==> config.mk <==
export PLATFORM = ihp-sg13g2
export DESIGN_NAME = uart_tx_queue
export DESIGN_NICKNAME = d
export VERILOG_FILES = /design/src/rtl/uart_pkg.sv /design/src/rtl/uart_txq_ram.sv /design/src/rtl/uart_tx_queue.sv
export SDC_FILE = /design/constraint.sdc
export NUM_CORES = 1
export LEC_CHECK = 0
export BUFFER_PORTS_ARGS = -buffer_cell sg13g2_buf_2
export CORE_ASPECT_RATIO = 2
export CORE_MARGIN = 24
export CORE_UTILIZATION = 50
export DETAILED_ROUTE_END_ITERATION = 8
export GPL_TIMING_DRIVEN = 0
export PLACE_DENSITY = 0.69
export SLEW_MARGIN = 10
export SYNTH_ARGS = -nofsm -noshare
export SYNTH_HDL_FRONTEND = slang
export SYNTH_SLANG_ARGS = --single-unit
==> constraint.sdc <==
create_clock -name clk -period 1.5 [get_ports clk]
set_input_delay 0.15 -clock clk [delete_from_list [all_inputs] [get_ports clk]]
set_output_delay 0.15 -clock clk [all_outputs]
set_load 0.02 [all_outputs]
==> src/rtl/uart_pkg.sv <==
// Shared UART definitions: transmit-queue FSM states, byte width and a log2 helper
// used to size FIFO pointers.
package uart_pkg;

  localparam int UART_DATA_W = 8;

  typedef enum logic [1:0] {
    IDLE = 2'd0,
    ARM  = 2'd1,
    SEND = 2'd2
  } txq_state_t;

  // Ceiling log2 for elaboration-time sizing; returns 0 for n <= 1.
  function automatic int clog2(input int n);
    int r;
    int v;
    r = 0;
    v = 1;
    while (v < n) begin
      v = v * 2;
      r = r + 1;
    end
    return r;
  endfunction

endpackage

==> src/rtl/uart_txq_ram.sv <==
// DEPTH x byte storage for the UART transmit queue: one synchronous write port
// and one combinational read port.
module uart_txq_ram
  import uart_pkg::*;
#(
  parameter int DEPTH = 16,
  parameter int AW    = clog2(DEPTH)
) (
  input  logic                   clk,
  input  logic                   wr_en,
  input  logic [AW-1:0]          wr_addr,
  input  logic [UART_DATA_W-1:0] wr_data,
  input  logic [AW-1:0]          rd_addr,
  output logic [UART_DATA_W-1:0] rd_data
);

  logic [UART_DATA_W-1:0] mem [DEPTH];

  always_ff @(posedge clk) begin
    if (wr_en) begin
      mem[wr_addr] <= wr_data;
    end
  end

  assign rd_data = mem[rd_addr];

endmodule

==> src/rtl/uart_tx_queue.sv <==
// Circular byte FIFO feeding the UART transmitter's tx_start/tx_data, paced by tx_busy.
// Optional `level` output is built when UART_TXQ_LEVEL_EN is defined.
module uart_tx_queue
  import uart_pkg::*;
#(
  parameter int DEPTH     = 16,
  parameter int BUSY_WAIT = 16
) (
  input  logic                   clk,
  input  logic                   rst,
  input  logic [UART_DATA_W-1:0] wr_data,
  input  logic                   wr_valid,
  output logic                   wr_ready,
  input  logic                   tx_busy,
  output logic                   tx_start,
  output logic [UART_DATA_W-1:0] tx_data,
  output logic                   empty,
  output logic                   full
`ifdef UART_TXQ_LEVEL_EN
  ,
  output logic [clog2(DEPTH):0]  level
`endif
);

  localparam int AW = clog2(DEPTH);
  localparam int PW = AW + 1;
  localparam int WW = clog2(BUSY_WAIT + 1);

  logic [PW-1:0]          wr_ptr;
  logic [PW-1:0]          rd_ptr;
  logic [PW-1:0]          count;
  logic [WW-1:0]          wait_cnt;
  txq_state_t             state;
  logic                   wr_en;
  logic                   pop;
  logic [UART_DATA_W-1:0] rd_data;

  // Flags derive only from registered state, so a pop never frees a slot in the same cycle.
  assign empty    = (wr_ptr == rd_ptr);
  assign full     = (count == PW'(DEPTH));
  assign wr_ready = !full;
  assign wr_en    = wr_valid && wr_ready;
  assign pop      = (state == IDLE) && !empty && !tx_busy;

`ifdef UART_TXQ_LEVEL_EN
  assign level = count;
`endif

  uart_txq_ram #(
    .DEPTH (DEPTH),
    .AW    (AW)
  ) u_ram (
    .clk     (clk),
    .wr_en   (wr_en),
    .wr_addr (wr_ptr[AW-1:0]),
    .wr_data (wr_data),
    .rd_addr (rd_ptr[AW-1:0]),
    .rd_data (rd_data)
  );

  always_ff @(posedge clk or negedge rst) begin
    if (!rst) begin
      wr_ptr <= '0;
      rd_ptr <= '0;
      count  <= '0;
    end else begin
      if (wr_en) begin
        wr_ptr <= wr_ptr + PW'(1);
      end
      if (pop) begin
        rd_ptr <= rd_ptr + PW'(1);
      end
      case ({wr_en, pop})
        2'b10:   count <= count + PW'(1);
        2'b01:   count <= count - PW'(1);
        default: count <= count;
      endcase
    end
  end

  // wait_cnt is loaded with 1 on launch so ARM lasts exactly BUSY_WAIT cycles on timeout.
  always_ff @(posedge clk or negedge rst) begin
    if (!rst) begin
      state    <= IDLE;
      tx_start <= 1'b0;
      tx_data  <= '0;
      wait_cnt <= '0;
    end else begin
      case (state)
        IDLE: begin
          tx_start <= 1'b0;
          if (pop) begin
            tx_start <= 1'b1;
            tx_data  <= rd_data;
            wait_cnt <= WW'(1);
            state    <= ARM;
          end
        end
        ARM: begin
          tx_start <= 1'b0;
          if (tx_busy) begin
            state <= SEND;
          end else if (wait_cnt == WW'(BUSY_WAIT)) begin
            state <= IDLE;
          end else begin
            wait_cnt <= wait_cnt + WW'(1);
          end
        end
        SEND: begin
          tx_start <= 1'b0;
          if (!tx_busy) begin
            state <= IDLE;
          end
        end
        default: begin
          tx_start <= 1'b0;
          state    <= IDLE;
        end
      endcase
    end
  end

endmodule

==> results.py, run 1 <==
metrics = {
    "outcome": {
        "status": "finished, violations left",
        "violations": "max-fanout violations",
    },
    "detailed_routing": {
        "wirelength_um": 26700,
        "drt-initial-drc-count": 308,
        "route.detailed.drc": 0,
        "vias": 5033,
        "post_drt_wl_per_cell_um": 32.9,
        "drtAntennaViolNets": 0,
        "vias_per_cell": 6.19,
        "drt_first_pass_iters": 4,
    },
    "placed_design": {
        "dpl.cell_count": 757,
        "port-buffer-count": 15,
        "post-dp-hpwl_um": 20200,
        "placed_area_um2": 15200,
        "gp_congestion": 0.497,
    },
    "setup_path": {
        "end_kind": "register",
        "rr_endpoint": "rd_ptr[2]$_DFFE_PN0P_",
        "cp-start-kind": "register",
        "crit_end": "rd_ptr[2]$_DFFE_PN0P_",
        "reg2reg_from": "wr_ptr[2]$_DFFE_PN0P_",
        "worstPathArrival_ns": 1.67,
        "critPathKind": "reg -> reg",
        "crit_family": "buffers and inverters",
        "path_depth": 12,
        "startpoint": "wr_ptr[2]$_DFFE_PN0P_",
        "reg2reg_slack_ns": 0.09,
        "cp_num_buf_inv": 7,
        "r2r.worst_path.cells": 12,
        "critPathSlowestCell": "dfrbpq_1",
        "crit_path_frequent_cell": "buf_4",
        "max_stage_delay_ns": 0.17,
        "cp_cell_sequence": "buf_4, buf_4, xor2_1, or2_1, o21ai_1, buf_4, buf_8, inv_4, buf_4, buf_4, nand3_1, xnor2_1",
        "required_ns": 1.76,
        "critPathMaxFanout": 8,
    },
    "floorplanning": {
        "taps": 0,
        "initial_core_util_pct": 51.2,
        "rows": 61,
        "die_area_um2": 47200,
        "die_w_um": 166,
        "core_um2": 27200,
        "die_y_um": 284,
        "io_pins": 24,
    },
    "final_layout": {
        "fin_area_um2": 16900,
        "utilization_pct": 62.2,
        "area_growth_pct": 21.4,
        "nFillCells": 1302,
        "layout-drive-gt1-share_pct": 15.5,
        "layout.nets": 826,
        "antenna_cells": 0,
        "final-instance-count-excl-fill": 813,
    },
    "power_and_ir_drop": {
        "powerDensity_nw_per_um2": 1130,
        "p_seq_share_pct": 48.3,
        "power_w": 0.0192,
        "p_int_w": 0.0147,
        "p_comb_share_pct": 27.9,
        "p_leak_nw": 772,
        "switching_share_pct": 23.2,
        "peakVddDrop_uv": 16300,
        "p_switching_w": 0.00445,
        "p_clk_share_pct": 23.9,
    },
    "timing": {
        "fin_crit_sh_pct": 94.1,
        "hold_viol_final": 0,
        "clock.fmax_mhz": 708,
        "tightest_slew_ns": 0.276,
        "timing.slew.headroom_pct": 89.0,
        "min_period_ns": 1.41,
        "tns_ns": 0,
        "slew_violations": 0,
        "rsz0062_at_grt": "no",
        "setup_violations": 0,
        "drv_fanout": 1,
        "fin_skew_ns": 0.0127,
    },
    "logic_synthesis": {
        "synth.top_cells.by_area": "dfrbpq_1, mux2_1, mux4_1",
        "yosysMostFrequentCell": "dfrbpq_1",
        "syn_inst": 585,
        "netlist.top_cell.by_area": "dfrbpq_1",
        "ys_seq_area_share_pct": 55.8,
        "ys_types": 36,
        "yosys_warnings": 1,
        "netlist.area_leader.share_pct": 55.8,
        "ys_ff_latch": 159,
        "synth_common_cells": "dfrbpq_1, mux2_1, buf_1, mux4_1, nor2_1",
        "synth_area_per_cell_um2": 23.8,
        "yosys_most_used_dff": "dfrbpq_1",
        "netlist_area_um2": 13900,
    },
    "grt": {
        "overflow": 0,
        "grt_pass1_wl_um": 40500,
        "grtUsageTotal_pct": 7.77,
        "antenna_found_initial": 0,
        "grt_pass1_vias": 5317,
        "grt_max_degree": 17,
    },
    "clock_tree": {
        "clk_path_buf_depth": 3,
        "cts_sinks": 159,
        "htree_num_levels": 5,
        "clk_latency_ns": 0.38,
        "cts_made_buffers": 49,
        "ctsRootBufferMaster": "buf_8",
        "cts_tree": "done",
        "clkTransAtPathRegs_ns": 0.03,
    },
    "run": {
        "max_cap_viol_count": 0,
    },
    "worst_hold_path": {
        "hold_class": "in -> reg",
        "hold_start": "wr_data[1]",
    },
}
## through the flow
| step | setup WS [ns] | hold WS [ns] |
|---|---|---|
| after global routing | 0.000449 | 0.0538 |
| after floorplan | 0.333 | 0.237 |
| after detailed placement | -0.379 | 0.280 |
| after global placement | -0.0461 | 0.279 |
| after CTS | 0.00247 | 0.0446 |
| final | 0.0879 | 0.0668 |
## cells by family (layout without fill, tap and decap cells)
logic type	count (synthesis)	count (layout)	share of synthesized area (%)
flops	159	159	55.8
other cells	1	128	0.0520
buf+inv	77	178	5.87
simple gates	116	116	7.39
xor+xnor	20	20	2.08
mux	172	172	26.0
compound gates	40	40	2.80
## state kept, by name (all words and copies together) (netlist names)
register   count
state          2
tx_start       1
wait_cnt       5
count          5
tx_data        8
rd_ptr         5
wr_ptr         5
u_ram.mem    128
## layout make-up
class	count	area [um2]	share of cell area, %
Sequential cell	159	7790	46.0
Multi-Input combinational cell	348	5360	31.6
Inverter	17	98.0	0.579
Clock buffer	49	1500	8.89
Clock inverter	1	5.44	0.0322
Buffer	59	715	4.22
Timing Repair Buffer	52	530	3.13
Tie cell	128	929	5.49
## worst min-delay path by stage
stage / slack (ns) / end / cells after the start
3_5_place_dp: 0.28 / wr_ptr[4]$_DFFE_PN0P_ / 1
5_1_grt: 0.05 / u_ram.mem[5][1]$_DFFE_PP_ / 2
6_report: 0.07 / u_ram.mem[5][1]$_DFFE_PP_ / 2
3_3_place_gp: 0.28 / rd_ptr[4]$_DFFE_PN0P_ / 1
2_1_floorplan: 0.24 / state[1]$_DFFE_PN0P_ / 1
4_1_cts: 0.04 / u_ram.mem[5][1]$_DFFE_PP_ / 2
## cell usage in the layout, fill, tap and decap left out, types with 2 or more instances in the layout
| master | instances |
|---|---|
| dfrbpq_1 | 159 |
| mux2_1 | 146 |
| tiehi | 128 |
| buf_1 | 46 |
| buf_8 | 46 |
| buf_2 | 28 |
| mux4_1 | 25 |
| buf_4 | 23 |
| nor2_1 | 22 |
| nand2_1 | 20 |
| a21oi_1 | 18 |
| inv_1 | 17 |
| nor3_1 | 17 |
| buf_16 | 16 |
| xnor2_1 | 14 |
| nand2b_1 | 14 |
| o21ai_1 | 12 |
| nand3_1 | 10 |
| nor2b_1 | 9 |
| xor2_1 | 6 |
| a22oi_1 | 5 |
| or2_1 | 4 |
| nor3_2 | 4 |
| nor4_1 | 3 |
| nand4_1 | 3 |
| and3_1 | 2 |
| and2_1 | 2 |
| a21oi_2 | 2 |
| a21o_1 | 2 |
## what timing repair did
action,in CTS,in global routing
resized for setup,21,14
hold buffers,1,0
pin swaps,1,4
setup endpoints to repair,30,21
setup buffers,1,5
endpoints found under the hold margin,1,0
## per-layer routing
layer	GRT usage (%)	up-vias	routed length (um)
Metal1	-	2539	-
Metal2	22.2	2353	15800
Metal3	10.2	141	9870
Metal4	0.180	0	1080
Metal5	0	-	0
## power groups by stage
stage                     combinational (W)  clock (W)  sequential, W
after global routing                0.00578    0.00479        0.00943
after detailed placement            0.00515          0        0.00932
after global placement              0.00493          0        0.00921
after CTS                           0.00529    0.00461        0.00928
final                               0.00535    0.00458        0.00926
after floorplan                     0.00390          0        0.00911
Note: power is estimated with default switching activity, not from simulation.
==> inputs of run 2 (changes only) <==
--- a/config.mk
+++ b/config.mk
@@ -5,6 +5,7 @@
 export SDC_FILE = /design/constraint.sdc
 export NUM_CORES = 1
 export LEC_CHECK = 0
+export ABC_AREA = 1
 export BUFFER_PORTS_ARGS = -buffer_cell sg13g2_buf_2
 export CORE_ASPECT_RATIO = 2
 export CORE_MARGIN = 24
==> results.py, run 2 <==
metrics = {
    "final_layout": {
        "area_growth_pct": 27.4,
        "antenna_cells": 0,
        "layout_commonest_cell": "nand2_1",
        "top_regs": "u_ram.mem: 128 flops, tx_data: 8 flops",
        "nFillCells": 1392,
        "max_flop_register": "u_ram.mem",
        "layout.nets": 1145,
        "register_area_um2": 7800,
        "layout-drive-gt1-share_pct": 16.3,
        "utilization_pct": 64.6,
        "final_cell_mix": "nand2_1, dfrbpq_1, o21ai_1",
        "largest_reg_flops": 128,
        "multi_input_area_um2": 5180,
    },
    "detailed_routing": {
        "vias_per_cell": 6.20,
        "vias": 7015,
        "route.detailed.drc": 0,
        "drt-initial-drc-count": 628,
        "wl_metal4_um": 4560,
        "drt-metal2-wl_um": 17600,
        "top_layer": "Metal5",
        "drt_first_pass_iters": 5,
        "wirelength_um": 33500,
        "wl_metal3_um": 11300,
        "post_drt_wl_per_cell_um": 29.6,
        "drtAntennaViolNets": 0,
    },
    "clock_tree": {
        "ctsRootBufferMaster": "buf_8",
        "clk_latency_ns": 0.37,
        "clkTransAtPathRegs_ns": 0.03,
        "clk_path_buf_depth": 3,
        "cts_made_buffers": 49,
        "cts_sinks": 159,
        "htree_num_levels": 5,
        "cts_tree": "done",
    },
    "power_and_ir_drop": {
        "p_leak_nw": 704,
        "powerDensity_nw_per_um2": 1090,
        "peakVddDrop_uv": 16400,
        "power_w": 0.0190,
    },
    "logic_synthesis": {
        "synth.top_cells.by_area": "dfrbpq_1, o21ai_1, nand2_1",
        "yosys_most_used_dff": "dfrbpq_1",
        "netlist.top_cell.by_area": "dfrbpq_1",
        "synth_common_cells": "nand2_1, dfrbpq_1, o21ai_1, nand3_1, nand2b_1",
        "yosysMostFrequentCell": "nand2_1",
        "syn_inst": 827,
        "ys_types": 29,
        "ys_seq_area_share_pct": 57.1,
        "netlist_area_um2": 13600,
        "netlist.area_leader.share_pct": 57.1,
        "synth_area_per_cell_um2": 16.5,
        "ys_ff_latch": 159,
        "yosys_warnings": 1,
    },
    "setup_path": {
        "end_kind": "register",
        "critPathMaxFanout": 8,
        "critPathKind": "reg -> reg",
        "worstPathArrival_ns": 1.67,
        "required_ns": 1.76,
        "cp-start-kind": "register",
    },
    "floorplanning": {
        "io_pins": 24,
        "taps": 0,
        "die_y_um": 282,
        "core_um2": 26900,
        "die_area_um2": 46400,
        "rows": 61,
        "initial_core_util_pct": 50.7,
        "die_w_um": 165,
    },
    "timing": {
        "min_period_ns": 1.41,
        "slew_violations": 0,
        "hold_viol_final": 0,
        "fin_skew_ns": 0.00609,
        "timing.slew.headroom_pct": 86.2,
        "hold_slack_ns": 0.0504,
        "fin_crit_sh_pct": 94.2,
        "clock.fmax_mhz": 708,
        "rsz0062_at_grt": "yes",
        "tightest_slew_ns": 0.347,
        "setup_violations": 0,
        "drv_fanout": 1,
    },
    "grt": {
        "grtUsageTotal_pct": 9.75,
        "overflow": 0,
        "antenna_found_initial": 0,
        "grt_pass1_wl_um": 48700,
        "grt_pass1_vias": 6530,
        "grt_max_degree": 17,
    },
    "worst_hold_path": {
        "hold_class": "in -> reg",
    },
    "outcome": {
        "status": "finished, violations left",
        "violations": "max-fanout violations",
    },
    "placed_design": {
        "gp_congestion": 0.465,
        "port-buffer-count": 23,
        "post-dp-hpwl_um": 25400,
    },
    "run": {
        "max_cap_viol_count": 0,
    },
}
## run 2: changes by cell type in the layout (fill, tap and decap cells not counted), moves of 40 or more
cell / previous run / this run
buf_1: 46 / 86
nand3_1: 10 / 76
o21ai_1: 12 / 140
mux2_1: 146 / 1
nand2b_1: 14 / 59
nand2_1: 20 / 172
## run 2: per-stage QoR
stage | TNS (ns) | instances | worst slack, ns | instance area (um2)
floorplan | 0 | 954 | 0.0580 | 14600
global placement | -0.852 | 977 | -0.0771 | 14800
detailed placement | -11.96 | 1031 | -0.310 | 15200
CTS | 0 | 1090 | 0.000752 | 16900
global route | -0.0343 | 1132 | -0.0160 | 17400
finish | 0 | 1132 | 0.0875 | 17400
## run 2: power breakdown
part / internal (W) / switching, W / total (W)
logic: 0.00217 / 0.00318 / 0.00534
registers: 0.00842 / 0.000654 / 0.00907
clock network: 0.00316 / 0.00144 / 0.00460
## run 2: repair_timing
action / 4_1_cts / 5_1_grt
hold buffers: 1 / 0
endpoints found under the setup margin: 107 / 105
pin swaps: 9 / 12
resized for setup: 48 / 40
setup buffers: 8 / 43
hold endpoints to repair: 1 / 0
## run 2: logic make-up (layout without fill, tap and decap cells)
group                     after synthesis  count (layout)  synth area share, %
other                                   1             128               0.0532
muxes                                   1               1                0.133
buffers and inverters                  87             265                 5.04
xor gates and xnor gates               17              17                 1.81
and+or+nand+nor                       363             363                 22.2
AOI/OAI and AO/OA                     199             199                 13.7
DFF                                   159             159                 57.1
## run 2: layout make-up
type	instances	share of cell area [%]
Sequential cell	159	44.8
Multi-Input combinational cell	580	29.8
Clock buffer	49	8.65
Timing Repair Buffer	129	6.87
Tie cell	128	5.34
Buffer	53	3.40
Inverter	33	1.07
Clock inverter	1	0.0313
## run 2: path summary, 6_finish.rpt
kind | cells after the start | from | slack [ns] | end
max | 11 | rd_ptr[0]$_DFFE_PN0P_ | 0.09 | tx_data[7]$_DFFE_PN0P_
min | 4 | wr_valid | 0.05 | wr_ptr[0]$_DFFE_PN0P_
max reg2reg | 11 | rd_ptr[0]$_DFFE_PN0P_ | 0.09 | tx_data[7]$_DFFE_PN0P_
min reg2reg | 1 | rd_ptr[4]$_DFFE_PN0P_ | 0.28 | rd_ptr[4]$_DFFE_PN0P_
max in group asynchronous | 4 | rst | 0.81 | wr_ptr[3]$_DFFE_PN0P_
min in group asynchronous | 3 | rst | 0.28 | tx_data[6]$_DFFE_PN0P_
## run 2: layer usage
metal | global-route usage [%] | vias to the layer above
Metal5 | 0 | -
Metal3 | 11.7 | 371
Metal1 | - | 3383
Metal2 | 26.9 | 3254
Metal4 | 2.01 | 7
## run 2: critical path, stage by stage, from the launching register on
cell and delay [ns]:
dfrbpq_2 0.19, buf_8 0.08, buf_8 0.08, inv_2 0.06
buf_8 0.09, buf_4 0.11, nand2b_1 0.06, nand3_1 0.25
nand3_1 0.11, nand3_1 0.10, a21oi_1 0.09, a21o_1 0.08
==> inputs of run 3 (changes only) <==
--- a/config.mk
+++ b/config.mk
@@ -16,4 +16,5 @@
 export SLEW_MARGIN = 10
 export SYNTH_ARGS = -nofsm -noshare
 export SYNTH_HDL_FRONTEND = slang
+export SYNTH_HIERARCHICAL = 1
 export SYNTH_SLANG_ARGS = --single-unit
==> results.py, run 3 <==
metrics = {
    "logic_synthesis": {
        "ys_seq_area_share_pct": 54.0,
        "ys_types": 28,
        "synth.top_cells.by_area": "dfrbpq_1, nand2_1, o21ai_1",
        "yosys_most_used_dff": "dfrbpq_1",
        "synth_area_per_cell_um2": 15.7,
        "syn_inst": 918,
        "yosysMostFrequentCell": "nand2_1",
        "netlist_area_um2": 14400,
        "netlist.area_leader.share_pct": 54.0,
        "synth_common_cells": "nand2_1, dfrbpq_1, o21ai_1, nand3_1, inv_1",
        "yosys_warnings": 4,
        "netlist.top_cell.by_area": "dfrbpq_1",
        "ys_ff_latch": 159,
    },
    "grt": {
        "antenna_found_initial": 0,
        "grt_pass1_wl_um": 50800,
        "grt_max_degree": 17,
        "grtUsageTotal_pct": 9.62,
        "overflow": 0,
        "grt_pass1_vias": 6875,
    },
    "setup_path": {
        "crit_family": "buffers and inverters",
        "cp-start-kind": "register",
        "worstPathArrival_ns": 1.68,
        "reg2reg_slack_ns": 0.07,
        "end_kind": "register",
        "critPathKind": "reg -> reg",
        "critPathSlowestCell": "dfrbpq_2",
        "cp_cell_sequence": "buf_8, inv_4, buf_4, buf_2, buf_4, nand2b_1, nand3_1, nand3_1, nand3_1, nand2_1, mux2_1",
        "crit_path_frequent_cell": "nand3_1",
        "max_stage_delay_ns": 0.20,
        "cp_num_buf_inv": 5,
        "required_ns": 1.75,
        "critPathMaxFanout": 8,
    },
    "power_and_ir_drop": {
        "power_w": 0.0197,
        "p_leak_nw": 738,
        "peakVddDrop_uv": 48100,
        "powerDensity_nw_per_um2": 1090,
    },
    "detailed_routing": {
        "vias_per_cell": 5.96,
        "wl_metal3_um": 11600,
        "drt-initial-drc-count": 607,
        "route.detailed.drc": 0,
        "wirelength_um": 34900,
        "post_drt_wl_per_cell_um": 28.7,
        "drt_first_pass_iters": 5,
        "wl_metal4_um": 4650,
        "vias": 7244,
        "drtAntennaViolNets": 0,
        "drt-metal2-wl_um": 18600,
    },
    "floorplanning": {
        "die_w_um": 168,
        "io_pins": 24,
        "core_um2": 28100,
        "rows": 62,
        "taps": 0,
        "initial_core_util_pct": 51.3,
        "die_area_um2": 48400,
        "die_y_um": 288,
    },
    "run": {
        "max_cap_viol_count": 0,
    },
    "outcome": {
        "status": "finished, violations left",
        "violations": "max-fanout violations",
    },
    "timing": {
        "fin_crit_sh_pct": 95.3,
        "slew_violations": 0,
        "setup_violations": 0,
        "drv_fanout": 1,
        "timing.slew.headroom_pct": 86.9,
        "min_period_ns": 1.43,
        "fin_skew_ns": 0.00488,
        "setup_ws_ns": 0.0698,
        "hold_viol_final": 0,
        "clock.fmax_mhz": 699,
        "rsz0062_at_grt": "yes",
        "tightest_slew_ns": 0.329,
    },
    "final_layout": {
        "layout-drive-gt1-share_pct": 16.9,
        "final_cell_mix": "nand2_1, dfrbpq_1, tiehi",
        "nFillCells": 1474,
        "final-instance-count-excl-fill": 1215,
        "antenna_cells": 0,
        "fin_area_um2": 18100,
        "layout_commonest_cell": "nand2_1",
        "area_growth_pct": 25.5,
        "top_regs": "u_ram/mem: 128 flops, tx_data: 8 flops",
        "multi_input_area_um2": 5570,
        "layout.nets": 1228,
        "register_area_um2": 7810,
        "utilization_pct": 64.4,
        "largest_reg_flops": 128,
        "max_flop_register": "u_ram/mem",
    },
    "placed_design": {
        "placed_area_um2": 15900,
        "gp_congestion": 0.490,
        "port-buffer-count": 23,
        "dpl.cell_count": 1121,
        "post-dp-hpwl_um": 26500,
        "post-place-ws_ns": -0.352,
    },
    "clock_tree": {
        "htree_num_levels": 5,
        "clkTransAtPathRegs_ns": 0.03,
        "cts_made_buffers": 49,
        "clk_latency_ns": 0.37,
        "clk_path_buf_depth": 3,
        "cts_tree": "done",
        "cts_sinks": 159,
        "ctsRootBufferMaster": "buf_8",
    },
    "worst_hold_path": {
        "hold_class": "in -> reg",
    },
}
run 3: cell count changes after synthesis, moves of 7 or more:
cell      previous run  this run
nand2_1            172       227
inv_1               32        65
o21ai_1            140       119
nor2_1              18        38
buf_1               31        12
nand3_1             76        93
nand2b_1            59        46
buf_4                8        20
a21oi_1             40        31
a21o_1               8         0
a22oi_1              7         0
mux2_1               1         8
run 3: power by group:
part	switching [W]	total [W]	internal [W]
registers	0.000742	0.00919	0.00845
clock network	0.00141	0.00457	0.00316
logic	0.00345	0.00591	0.00247
total	0.00560	0.0197	0.0141
run 3: cell families after synthesis:
logic type / Yosys count / synth area share (%)
muxes: 8 / 1.01
AOI/OAI and AO/OA: 153 / 9.74
other: 1 / 0.0503
buffers and inverters: 124 / 7.51
DFF: 159 / 54.0
and+or+nand+nor: 455 / 25.9
xor gates and xnor gates: 18 / 1.81
run 3: timing repair:
| item | in CTS | in global routing |
|---|---|---|
| endpoints found under the setup margin | 112 | 123 |
| setup buffers | 15 | 23 |
| hold endpoints to repair | 10 | 0 |
| hold buffers | 7 | 0 |
| resized for setup | 41 | 35 |
| pin swaps | 10 | 6 |
run 3: per-stage QoR:
step	hold WS (ns)	setup TNS, ns
after floorplan	0.237	0
after global placement	0.275	-1.30
after detailed placement	0.278	-17.91
after CTS	0.0726	0
after global routing	0.0869	-0.0851
final	0.106	0
run 3: worst paths after layout:
kind	from	end	cells past startpoint
max reg2reg	rd_ptr[2]$_DFFE_PN0P_	tx_data[1]$_DFFE_PN0P_	11
min	wr_data[7]	u_ram/mem[1][7]$_DFFE_PP_	3
max in group asynchronous	rst	count[1]$_DFFE_PN0P_	4
min reg2reg	rd_ptr[4]$_DFFE_PN0P_	rd_ptr[4]$_DFFE_PN0P_	1
min in group asynchronous	rst	tx_data[5]$_DFFE_PN0P_	2
max	rd_ptr[2]$_DFFE_PN0P_	tx_data[1]$_DFFE_PN0P_	11
run 3: tightest hold or removal path, stage by stage:
cell	delay, ns
buf_2	0.06
inv_1	0.14
o21ai_1	0.09
run 3: metal layers:
metal   vias up  GRT usage [%]  part of all wire, %
Metal1     3566              -                    -
Metal5        -              0                0.077
Metal4        4           2.75                   13
Metal2     3310           26.4                   53
Metal3      364           11.2                   33
run 3: layout make-up:
class / instances / area share (%)
Clock buffer: 49 / 8.31
Multi-Input combinational cell: 634 / 30.8
Buffer: 54 / 3.90
Inverter: 70 / 2.29
Clock inverter: 1 / 0.0301
Tie cell: 128 / 5.13
Timing Repair Buffer: 120 / 6.48
Sequential cell: 159 / 43.1
